File: config.mk
export PLATFORM = ihp-sg13g2
export DESIGN_NAME = axil_master_arbiter_flat
export DESIGN_NICKNAME = d
export VERILOG_FILES = /design/src/rtl/axil_master_arbiter_if.sv /design/src/rtl/axil_master_arbiter.sv /design/src/flat_wrapper.sv
export SDC_FILE = /design/constraint.sdc
export NUM_CORES = 1
export LEC_CHECK = 0
export BUFFER_PORTS_ARGS = -buffer_cell sg13g2_buf_2
export CORE_AREA = 35 35 145 175
export DETAILED_ROUTE_END_ITERATION = 10
export DIE_AREA = 0 0 180 210
export GPL_TIMING_DRIVEN = 0
export PLACE_DENSITY = 0.93
export SYNTH_ARGS = -nofsm -noshare
export SYNTH_HDL_FRONTEND = slang
export SYNTH_SLANG_ARGS = --single-unit
File: constraint.sdc
create_clock -name clk -period 1.15 [get_ports clk]
set_clock_uncertainty 0.05 [all_clocks]
set_input_delay 0.115 -clock clk [delete_from_list [all_inputs] [get_ports clk]]
set_output_delay 0.115 -clock clk [all_outputs]
set_load 0.005 [all_outputs]
File: src/rtl/axil_master_arbiter_if.sv
// AXI-Lite link bundle; the arbiter uses it for both requester ports and the interconnect port.
interface axil_master_arbiter_if #(
  parameter int DATA_WIDTH = 32,
  parameter int ADDR_WIDTH = 32,
  parameter int STRB_WIDTH = DATA_WIDTH/8
);
  logic [ADDR_WIDTH-1:0] awaddr;
  logic [2:0]            awprot;
  logic                  awvalid;
  logic                  awready;
  logic [DATA_WIDTH-1:0] wdata;
  logic [STRB_WIDTH-1:0] wstrb;
  logic                  wvalid;
  logic                  wready;
  logic [1:0]            bresp;
  logic                  bvalid;
  logic                  bready;
  logic [ADDR_WIDTH-1:0] araddr;
  logic [2:0]            arprot;
  logic                  arvalid;
  logic                  arready;
  logic [DATA_WIDTH-1:0] rdata;
  logic [1:0]            rresp;
  logic                  rvalid;
  logic                  rready;

  modport master (
    output awaddr, awprot, awvalid, wdata, wstrb, wvalid, bready,
           araddr, arprot, arvalid, rready,
    input  awready, wready, bresp, bvalid, arready, rdata, rresp, rvalid
  );

  modport slave (
    input  awaddr, awprot, awvalid, wdata, wstrb, wvalid, bready,
           araddr, arprot, arvalid, rready,
    output awready, wready, bresp, bvalid, arready, rdata, rresp, rvalid
  );
endinterface

File: src/rtl/axil_master_arbiter.sv
// Two-requester AXI-Lite arbiter, one transaction in flight, granted channels pass through.
// Define AXIL_ARB_RR_EN for round-robin tie-break; otherwise requester 0 has fixed priority.
module axil_master_arbiter #(
  parameter int DATA_WIDTH = 32,
  parameter int ADDR_WIDTH = 32,
  parameter int STRB_WIDTH = DATA_WIDTH/8
) (
  input  logic                         clk,
  input  logic                         rst,
  axil_master_arbiter_if.slave         s0_axil,
  axil_master_arbiter_if.slave         s1_axil,
  axil_master_arbiter_if.master        m_axil,
  output logic [1:0]                   grant,
  output logic                         busy
);
  localparam int NREQ = 2;

  typedef enum logic [1:0] {IDLE, READ, WRITE} state_t;
  state_t state;
  logic   aw_done, w_done, ar_done;

  // Requester ports flattened into arrays so the mux can index by grant.
  logic [NREQ-1:0]                 awvalid_s, wvalid_s, bready_s, arvalid_s, rready_s;
  logic [NREQ-1:0][ADDR_WIDTH-1:0] awaddr_s, araddr_s;
  logic [NREQ-1:0][2:0]            awprot_s, arprot_s;
  logic [NREQ-1:0][DATA_WIDTH-1:0] wdata_s, rdata_s;
  logic [NREQ-1:0][STRB_WIDTH-1:0] wstrb_s;
  logic [NREQ-1:0]                 awready_s, wready_s, bvalid_s, arready_s, rvalid_s;
  logic [NREQ-1:0][1:0]            bresp_s, rresp_s;

  assign awvalid_s = {s1_axil.awvalid, s0_axil.awvalid};
  assign awaddr_s  = {s1_axil.awaddr,  s0_axil.awaddr};
  assign awprot_s  = {s1_axil.awprot,  s0_axil.awprot};
  assign wvalid_s  = {s1_axil.wvalid,  s0_axil.wvalid};
  assign wdata_s   = {s1_axil.wdata,   s0_axil.wdata};
  assign wstrb_s   = {s1_axil.wstrb,   s0_axil.wstrb};
  assign bready_s  = {s1_axil.bready,  s0_axil.bready};
  assign arvalid_s = {s1_axil.arvalid, s0_axil.arvalid};
  assign araddr_s  = {s1_axil.araddr,  s0_axil.araddr};
  assign arprot_s  = {s1_axil.arprot,  s0_axil.arprot};
  assign rready_s  = {s1_axil.rready,  s0_axil.rready};

  assign s0_axil.awready = awready_s[0];
  assign s0_axil.wready  = wready_s[0];
  assign s0_axil.bvalid  = bvalid_s[0];
  assign s0_axil.bresp   = bresp_s[0];
  assign s0_axil.arready = arready_s[0];
  assign s0_axil.rvalid  = rvalid_s[0];
  assign s0_axil.rdata   = rdata_s[0];
  assign s0_axil.rresp   = rresp_s[0];
  assign s1_axil.awready = awready_s[1];
  assign s1_axil.wready  = wready_s[1];
  assign s1_axil.bvalid  = bvalid_s[1];
  assign s1_axil.bresp   = bresp_s[1];
  assign s1_axil.arready = arready_s[1];
  assign s1_axil.rvalid  = rvalid_s[1];
  assign s1_axil.rdata   = rdata_s[1];
  assign s1_axil.rresp   = rresp_s[1];

  logic sel, rd_act, wr_act;
  assign sel    = grant[1];
  assign rd_act = (state == READ);
  assign wr_act = (state == WRITE);

  // Done flags mask valid/ready so each address/data beat is passed exactly once.
  always_comb begin
    m_axil.awaddr  = wr_act ? awaddr_s[sel] : '0;
    m_axil.awprot  = wr_act ? awprot_s[sel] : '0;
    m_axil.awvalid = wr_act & awvalid_s[sel] & ~aw_done;
    m_axil.wdata   = wr_act ? wdata_s[sel] : '0;
    m_axil.wstrb   = wr_act ? wstrb_s[sel] : '0;
    m_axil.wvalid  = wr_act & wvalid_s[sel] & ~w_done;
    m_axil.bready  = wr_act & bready_s[sel];
    m_axil.araddr  = rd_act ? araddr_s[sel] : '0;
    m_axil.arprot  = rd_act ? arprot_s[sel] : '0;
    m_axil.arvalid = rd_act & arvalid_s[sel] & ~ar_done;
    m_axil.rready  = rd_act & rready_s[sel];

    awready_s = '0;
    wready_s  = '0;
    bvalid_s  = '0;
    bresp_s   = '0;
    arready_s = '0;
    rvalid_s  = '0;
    rdata_s   = '0;
    rresp_s   = '0;
    awready_s[sel] = wr_act & m_axil.awready & ~aw_done;
    wready_s[sel]  = wr_act & m_axil.wready & ~w_done;
    bvalid_s[sel]  = wr_act & m_axil.bvalid;
    bresp_s[sel]   = wr_act ? m_axil.bresp : 2'b00;
    arready_s[sel] = rd_act & m_axil.arready & ~ar_done;
    rvalid_s[sel]  = rd_act & m_axil.rvalid;
    rdata_s[sel]   = rd_act ? m_axil.rdata : '0;
    rresp_s[sel]   = rd_act ? m_axil.rresp : 2'b00;
  end

  logic aw_hs, w_hs, b_hs, ar_hs, r_hs;
  assign aw_hs = m_axil.awvalid & m_axil.awready;
  assign w_hs  = m_axil.wvalid  & m_axil.wready;
  assign b_hs  = m_axil.bvalid  & m_axil.bready;
  assign ar_hs = m_axil.arvalid & m_axil.arready;
  assign r_hs  = m_axil.rvalid  & m_axil.rready;

  logic [NREQ-1:0] req;
  logic            win;
  assign req = awvalid_s | arvalid_s;

`ifdef AXIL_ARB_RR_EN
  logic last;
  // On a tie the requester not granted last time wins.
  assign win = (&req) ? ~last : req[1];
`else
  assign win = (&req) ? 1'b0 : req[1];
`endif

  always_ff @(posedge clk or posedge rst) begin
    if (rst) begin
      state   <= IDLE;
      grant   <= '0;
      busy    <= 1'b0;
      aw_done <= 1'b0;
      w_done  <= 1'b0;
      ar_done <= 1'b0;
`ifdef AXIL_ARB_RR_EN
      last    <= 1'b1;
`endif
    end else begin
      case (state)
        IDLE: begin
          if (|req) begin
            grant <= win ? 2'b10 : 2'b01;
            busy  <= 1'b1;
            state <= awvalid_s[win] ? WRITE : READ;
`ifdef AXIL_ARB_RR_EN
            last  <= win;
`endif
          end
        end
        READ: begin
          if (ar_hs) ar_done <= 1'b1;
          if (r_hs) begin
            state   <= IDLE;
            grant   <= '0;
            busy    <= 1'b0;
            ar_done <= 1'b0;
          end
        end
        WRITE: begin
          if (aw_hs) aw_done <= 1'b1;
          if (w_hs)  w_done  <= 1'b1;
          if (b_hs) begin
            state   <= IDLE;
            grant   <= '0;
            busy    <= 1'b0;
            aw_done <= 1'b0;
            w_done  <= 1'b0;
          end
        end
        default: begin
          state <= IDLE;
          grant <= '0;
          busy  <= 1'b0;
        end
      endcase
    end
  end
endmodule
File: src/flat_wrapper.sv
// flat-port wrapper written by rule: the top's interface ports become plain ports
module axil_master_arbiter_flat 
#(
  parameter int DATA_WIDTH = 32,
  parameter int ADDR_WIDTH = 32,
  parameter int STRB_WIDTH = DATA_WIDTH/8
)
  (clk, rst, grant, busy, s0_axil_awaddr, s0_axil_awprot, s0_axil_awvalid, s0_axil_wdata, s0_axil_wstrb, s0_axil_wvalid, s0_axil_bready, s0_axil_araddr, s0_axil_arprot, s0_axil_arvalid, s0_axil_rready, s0_axil_awready, s0_axil_wready, s0_axil_bresp, s0_axil_bvalid, s0_axil_arready, s0_axil_rdata, s0_axil_rresp, s0_axil_rvalid, s1_axil_awaddr, s1_axil_awprot, s1_axil_awvalid, s1_axil_wdata, s1_axil_wstrb, s1_axil_wvalid, s1_axil_bready, s1_axil_araddr, s1_axil_arprot, s1_axil_arvalid, s1_axil_rready, s1_axil_awready, s1_axil_wready, s1_axil_bresp, s1_axil_bvalid, s1_axil_arready, s1_axil_rdata, s1_axil_rresp, s1_axil_rvalid, m_axil_awaddr, m_axil_awprot, m_axil_awvalid, m_axil_wdata, m_axil_wstrb, m_axil_wvalid, m_axil_bready, m_axil_araddr, m_axil_arprot, m_axil_arvalid, m_axil_rready, m_axil_awready, m_axil_wready, m_axil_bresp, m_axil_bvalid, m_axil_arready, m_axil_rdata, m_axil_rresp, m_axil_rvalid);
  axil_master_arbiter_if #(.DATA_WIDTH(DATA_WIDTH), .ADDR_WIDTH(ADDR_WIDTH), .STRB_WIDTH(STRB_WIDTH)) s0_axil_i ();
  axil_master_arbiter_if #(.DATA_WIDTH(DATA_WIDTH), .ADDR_WIDTH(ADDR_WIDTH), .STRB_WIDTH(STRB_WIDTH)) s1_axil_i ();
  axil_master_arbiter_if #(.DATA_WIDTH(DATA_WIDTH), .ADDR_WIDTH(ADDR_WIDTH), .STRB_WIDTH(STRB_WIDTH)) m_axil_i ();
  input  logic clk;
  input  logic rst;
  output logic [1:0] grant;
  output logic busy;
  input wire logic [$bits(s0_axil_i.awaddr)-1:0] s0_axil_awaddr;
  input wire logic [$bits(s0_axil_i.awprot)-1:0] s0_axil_awprot;
  input wire logic [$bits(s0_axil_i.awvalid)-1:0] s0_axil_awvalid;
  input wire logic [$bits(s0_axil_i.wdata)-1:0] s0_axil_wdata;
  input wire logic [$bits(s0_axil_i.wstrb)-1:0] s0_axil_wstrb;
  input wire logic [$bits(s0_axil_i.wvalid)-1:0] s0_axil_wvalid;
  input wire logic [$bits(s0_axil_i.bready)-1:0] s0_axil_bready;
  input wire logic [$bits(s0_axil_i.araddr)-1:0] s0_axil_araddr;
  input wire logic [$bits(s0_axil_i.arprot)-1:0] s0_axil_arprot;
  input wire logic [$bits(s0_axil_i.arvalid)-1:0] s0_axil_arvalid;
  input wire logic [$bits(s0_axil_i.rready)-1:0] s0_axil_rready;
  output wire logic [$bits(s0_axil_i.awready)-1:0] s0_axil_awready;
  output wire logic [$bits(s0_axil_i.wready)-1:0] s0_axil_wready;
  output wire logic [$bits(s0_axil_i.bresp)-1:0] s0_axil_bresp;
  output wire logic [$bits(s0_axil_i.bvalid)-1:0] s0_axil_bvalid;
  output wire logic [$bits(s0_axil_i.arready)-1:0] s0_axil_arready;
  output wire logic [$bits(s0_axil_i.rdata)-1:0] s0_axil_rdata;
  output wire logic [$bits(s0_axil_i.rresp)-1:0] s0_axil_rresp;
  output wire logic [$bits(s0_axil_i.rvalid)-1:0] s0_axil_rvalid;
  input wire logic [$bits(s1_axil_i.awaddr)-1:0] s1_axil_awaddr;
  input wire logic [$bits(s1_axil_i.awprot)-1:0] s1_axil_awprot;
  input wire logic [$bits(s1_axil_i.awvalid)-1:0] s1_axil_awvalid;
  input wire logic [$bits(s1_axil_i.wdata)-1:0] s1_axil_wdata;
  input wire logic [$bits(s1_axil_i.wstrb)-1:0] s1_axil_wstrb;
  input wire logic [$bits(s1_axil_i.wvalid)-1:0] s1_axil_wvalid;
  input wire logic [$bits(s1_axil_i.bready)-1:0] s1_axil_bready;
  input wire logic [$bits(s1_axil_i.araddr)-1:0] s1_axil_araddr;
  input wire logic [$bits(s1_axil_i.arprot)-1:0] s1_axil_arprot;
  input wire logic [$bits(s1_axil_i.arvalid)-1:0] s1_axil_arvalid;
  input wire logic [$bits(s1_axil_i.rready)-1:0] s1_axil_rready;
  output wire logic [$bits(s1_axil_i.awready)-1:0] s1_axil_awready;
  output wire logic [$bits(s1_axil_i.wready)-1:0] s1_axil_wready;
  output wire logic [$bits(s1_axil_i.bresp)-1:0] s1_axil_bresp;
  output wire logic [$bits(s1_axil_i.bvalid)-1:0] s1_axil_bvalid;
  output wire logic [$bits(s1_axil_i.arready)-1:0] s1_axil_arready;
  output wire logic [$bits(s1_axil_i.rdata)-1:0] s1_axil_rdata;
  output wire logic [$bits(s1_axil_i.rresp)-1:0] s1_axil_rresp;
  output wire logic [$bits(s1_axil_i.rvalid)-1:0] s1_axil_rvalid;
  output wire logic [$bits(m_axil_i.awaddr)-1:0] m_axil_awaddr;
  output wire logic [$bits(m_axil_i.awprot)-1:0] m_axil_awprot;
  output wire logic [$bits(m_axil_i.awvalid)-1:0] m_axil_awvalid;
  output wire logic [$bits(m_axil_i.wdata)-1:0] m_axil_wdata;
  output wire logic [$bits(m_axil_i.wstrb)-1:0] m_axil_wstrb;
  output wire logic [$bits(m_axil_i.wvalid)-1:0] m_axil_wvalid;
  output wire logic [$bits(m_axil_i.bready)-1:0] m_axil_bready;
  output wire logic [$bits(m_axil_i.araddr)-1:0] m_axil_araddr;
  output wire logic [$bits(m_axil_i.arprot)-1:0] m_axil_arprot;
  output wire logic [$bits(m_axil_i.arvalid)-1:0] m_axil_arvalid;
  output wire logic [$bits(m_axil_i.rready)-1:0] m_axil_rready;
  input wire logic [$bits(m_axil_i.awready)-1:0] m_axil_awready;
  input wire logic [$bits(m_axil_i.wready)-1:0] m_axil_wready;
  input wire logic [$bits(m_axil_i.bresp)-1:0] m_axil_bresp;
  input wire logic [$bits(m_axil_i.bvalid)-1:0] m_axil_bvalid;
  input wire logic [$bits(m_axil_i.arready)-1:0] m_axil_arready;
  input wire logic [$bits(m_axil_i.rdata)-1:0] m_axil_rdata;
  input wire logic [$bits(m_axil_i.rresp)-1:0] m_axil_rresp;
  input wire logic [$bits(m_axil_i.rvalid)-1:0] m_axil_rvalid;
  assign s0_axil_i.awaddr = s0_axil_awaddr;
  assign s0_axil_i.awprot = s0_axil_awprot;
  assign s0_axil_i.awvalid = s0_axil_awvalid;
  assign s0_axil_i.wdata = s0_axil_wdata;
  assign s0_axil_i.wstrb = s0_axil_wstrb;
  assign s0_axil_i.wvalid = s0_axil_wvalid;
  assign s0_axil_i.bready = s0_axil_bready;
  assign s0_axil_i.araddr = s0_axil_araddr;
  assign s0_axil_i.arprot = s0_axil_arprot;
  assign s0_axil_i.arvalid = s0_axil_arvalid;
  assign s0_axil_i.rready = s0_axil_rready;
  assign s0_axil_awready = s0_axil_i.awready;
  assign s0_axil_wready = s0_axil_i.wready;
  assign s0_axil_bresp = s0_axil_i.bresp;
  assign s0_axil_bvalid = s0_axil_i.bvalid;
  assign s0_axil_arready = s0_axil_i.arready;
  assign s0_axil_rdata = s0_axil_i.rdata;
  assign s0_axil_rresp = s0_axil_i.rresp;
  assign s0_axil_rvalid = s0_axil_i.rvalid;
  assign s1_axil_i.awaddr = s1_axil_awaddr;
  assign s1_axil_i.awprot = s1_axil_awprot;
  assign s1_axil_i.awvalid = s1_axil_awvalid;
  assign s1_axil_i.wdata = s1_axil_wdata;
  assign s1_axil_i.wstrb = s1_axil_wstrb;
  assign s1_axil_i.wvalid = s1_axil_wvalid;
  assign s1_axil_i.bready = s1_axil_bready;
  assign s1_axil_i.araddr = s1_axil_araddr;
  assign s1_axil_i.arprot = s1_axil_arprot;
  assign s1_axil_i.arvalid = s1_axil_arvalid;
  assign s1_axil_i.rready = s1_axil_rready;
  assign s1_axil_awready = s1_axil_i.awready;
  assign s1_axil_wready = s1_axil_i.wready;
  assign s1_axil_bresp = s1_axil_i.bresp;
  assign s1_axil_bvalid = s1_axil_i.bvalid;
  assign s1_axil_arready = s1_axil_i.arready;
  assign s1_axil_rdata = s1_axil_i.rdata;
  assign s1_axil_rresp = s1_axil_i.rresp;
  assign s1_axil_rvalid = s1_axil_i.rvalid;
  assign m_axil_awaddr = m_axil_i.awaddr;
  assign m_axil_awprot = m_axil_i.awprot;
  assign m_axil_awvalid = m_axil_i.awvalid;
  assign m_axil_wdata = m_axil_i.wdata;
  assign m_axil_wstrb = m_axil_i.wstrb;
  assign m_axil_wvalid = m_axil_i.wvalid;
  assign m_axil_bready = m_axil_i.bready;
  assign m_axil_araddr = m_axil_i.araddr;
  assign m_axil_arprot = m_axil_i.arprot;
  assign m_axil_arvalid = m_axil_i.arvalid;
  assign m_axil_rready = m_axil_i.rready;
  assign m_axil_i.awready = m_axil_awready;
  assign m_axil_i.wready = m_axil_wready;
  assign m_axil_i.bresp = m_axil_bresp;
  assign m_axil_i.bvalid = m_axil_bvalid;
  assign m_axil_i.arready = m_axil_arready;
  assign m_axil_i.rdata = m_axil_rdata;
  assign m_axil_i.rresp = m_axil_rresp;
  assign m_axil_i.rvalid = m_axil_rvalid;
  axil_master_arbiter #(.DATA_WIDTH(DATA_WIDTH), .ADDR_WIDTH(ADDR_WIDTH), .STRB_WIDTH(STRB_WIDTH)) u_core (.clk(clk), .rst(rst), .s0_axil(s0_axil_i), .s1_axil(s1_axil_i), .m_axil(m_axil_i), .grant(grant), .busy(busy));
endmodule
==> summary.md <==
| Metric | Value |
|---|---|
| Outcome | `complete, but fails checks` |
| Failing checks | `negative setup slack` |
| Final core utilization | `89.37%` |
| #FFs+latches synth | `8` |
| Overflow after GRT | `0` |
| Synth area leaders | `nand2_1, a21oi_1, and2_1` |
| Metal3 GRT Util | `22.47%` |
| Initial Util | `32.31%` |
| Peak supply drop | `9.773 mV` |
| Slew Limit Fails | `0` |
| Hold WC Path Type | `in2reg` |
| WP data required | `990 ps` |
| Commonest cells after routing, fill and taps aside | `buf_2, nand2_1, a21oi_2` |
| GP Congestion | `0.6667` |
| Diode count | `0` |
| DR pass1 iterations | `5` |
| Num CTS Buffers | `3` |
| Vias in the first global route | `5609` |
| Routing usage on Metal4 | `1.030%` |
| Max Buffers Root-to-Sink | `2` |
| Placement Setup Slack | `-627.5 ps` |
| Synth area leader | `nand2_1` |
| Area of the multi-input gates | `0.004703 mm2` |
| Worst-Margin Slew | `299.9 ps` |
| GRT Max-Usage Layer | `Metal2` |
| Commonest non-fill, non-tap cell in the layout | `buf_2` |
| Post-synthesis cell count | `512` |
| Top cell type's share of synthesized area | `32.58%` |
| Area Overhead vs Synth | `176.6%` |
| Sequential-to-total area share from yosys stat | `8.108%` |
| # DRC | `0` |
| Die Height | `210 um` |
| Die area | `0.03780 mm2` |
| Tap cells | `0` |
| Register area | `397.4 um2` |
| Worst-path fanout max | `8` |
| Tcrit/Tclk final | `112.3%` |
| Largest net degree at the start of global routing | `9` |
| Syn_nets | `777` |
| Final nets | `1317` |
| Routed WL per cell | `45.08 um` |
| Share of cells above drive strength 1 | `75.05%` |
| Pleak | `320.3 nW` |
| Final min period | `1292 ps` |
| CTS sink cnt | `8` |
| Core area | `0.01496 mm2` |
| Final wirelength | `47330 um` |
| Cell Area, Synth | `0.004834 mm2` |
| Hold Slack | `101.4 ps` |
| Worst EP arrival | `1130 ps` |
| Setup TNS Final | `-15010 ps` |
| Worst-Skew Late Latency | `170 ps` |
| Worst Path Class, Setup | `reg2out` |
| Syn Area/Cell | `9.441 um2` |
| Peak Freq | `774.1 MHz` |
| I/O Buffers | `460` |
| Endpoints failing setup | `182` |
| Pwr dens | `701.7 mW/mm2` |
| Hpwl dp | `33610 um` |
| Worst setup EP type | `output pin` |
| Initial antenna violation count | `0` |
| Hold-fix buffers, CTS | `0` |
| FILL cells | `408` |
| Clock slew seen by the registers of the worst setup and hold paths | `40 ps` |
| Via Count | `6596` |
| Metal2 Use GR | `34.75%` |
| All-Layer GR Usage | `14.21%` |
| Fin worst setup slack | `-141.8 ps` |
| Max_slew headroom | `88.04%` |
| Die W | `180 um` |
| Initial DRC Count | `830` |
| Via density | `6.282` |
| # H-tree levels | `1` |
| First-pass GRT wire length | `56670 um` |
| Yosys cell types | `25` |
| Placement Rows | `36` |
| Max_cap viols | `0` |
| Final ANT Viol Nets | `0` |
| CP Launch Type | `flop` |
| Final Hold Vio Count | `0` |
| Max-fanout violation count | `0` |
| RSZ-0062 raised after global routing | `yes` |
| # IOs | `461` |
| Root buf cell | `buf_4` |
| CTS tree | `done` |
| Synth warn | `1` |
==> sequential cells by signal (all words and copies together), names as in the netlist <==
| signal | count |
|---|---|
| u_core.busy | 1 |
| u_core.aw_done | 1 |
| u_core.w_done | 1 |
| u_core.state | 2 |
| u_core.ar_done | 1 |
| u_core.grant | 2 |
==> per-stage QoR <==
step	power (mW)	instance area, um2	std cells
2_1_floorplan	2.443	4834	512
3_3_place_gp	4.512	9007	972
3_5_place_dp	4.762	9319	1015
4_1_cts	8.035	12370	1037
5_1_grt	9.717	13370	1050
6_report	9.380	13370	1050
==> power by group <==
part	switching [mW]	internal, mW
Sequential	0.0747	0.559
Combinational	3.59	4.99
Clock	0.0686	0.0955
Total	3.73	5.65
==> worst max-delay path, cell delays in order, from the launching register on <==
cell and delay, ps:
dfrbpq_2 210, nand2b_2 130, buf_8 100, nor2_2 70
buf_8 110, buf_16 80, buf_16 70, and2_1 110
buf_2 90
==> cells by family (layout without fill, tap and decap cells) <==
kind of cell / after synthesis / count (layout) / synth area share [%]
AOI/OAI and AO/OA: 125 / 125 / 24.02
buffers and inverters: 53 / 591 / 14.19
DFF: 8 / 8 / 8.108
muxes: 2 / 2 / 0.8258
and+or+nand+nor: 324 / 324 / 52.85
==> final timing paths <==
check | cells after the start | slack [ps] | startpoint | to
min in group asynchronous | 2 | 290 | rst | u_core.state[1]$_DFFE_PP0P_
min reg2reg | 1 | 260 | u_core.grant[0]$_DFFE_PP0P_ | u_core.grant[0]$_DFFE_PP0P_
max in group asynchronous | 2 | 730 | rst | u_core.grant[0]$_DFFE_PP0P_
min | 3 | 100 | m_axil_wready | u_core.w_done$_DFFE_PP0P_
max reg2reg | 5 | 0 | u_core.state[0]$_DFFE_PP0P_ | u_core.busy$_DFFE_PP0P_
max | 8 | -140 | u_core.state[1]$_DFFE_PP0P_ | s0_axil_rdata[12]
==> what timing repair did <==
item	CTS	global route
resized for setup	359	108
endpoints found under the setup margin	193	194
pin swaps	66	34
setup buffers	23	13
==> Yosys cell counts <==
| master | count |
|---|---|
| nor4_2 | 1 |
| a21oi_1 | 117 |
| dfrbpq_1 | 8 |
| nor3_1 | 5 |
| buf_2 | 25 |
| a21o_2 | 2 |
| nand2b_1 | 8 |
| buf_4 | 10 |
| nor2_2 | 2 |
| or2_1 | 1 |
| inv_1 | 4 |
| nand3b_1 | 1 |
| buf_8 | 11 |
| inv_8 | 1 |
| nand3_1 | 1 |
| a21o_1 | 2 |
| nor2_1 | 6 |
| o21ai_1 | 1 |
| a22oi_1 | 2 |
| and2_1 | 78 |
| nor2b_1 | 4 |
| mux2_2 | 2 |
| a221oi_1 | 1 |
| buf_1 | 2 |
| nand2_1 | 217 |
==> metal layers <==
metal	vias to the layer above	routed length, um
Metal1	2728	-
Metal2	3214	21840
Metal3	637	20250
Metal4	17	5174
Metal5	-	66
==> area by class of cell <==
class | instances | share of cell area [%]
Clock buffer | 3 | 0.3257
Inverter | 5 | 0.4207
Timing Repair Buffer | 539 | 49.33
Buffer | 44 | 11.77
Sequential cell | 8 | 2.972
Multi-Input combinational cell | 451 | 35.18
Power figures use the tool's default switching activity.
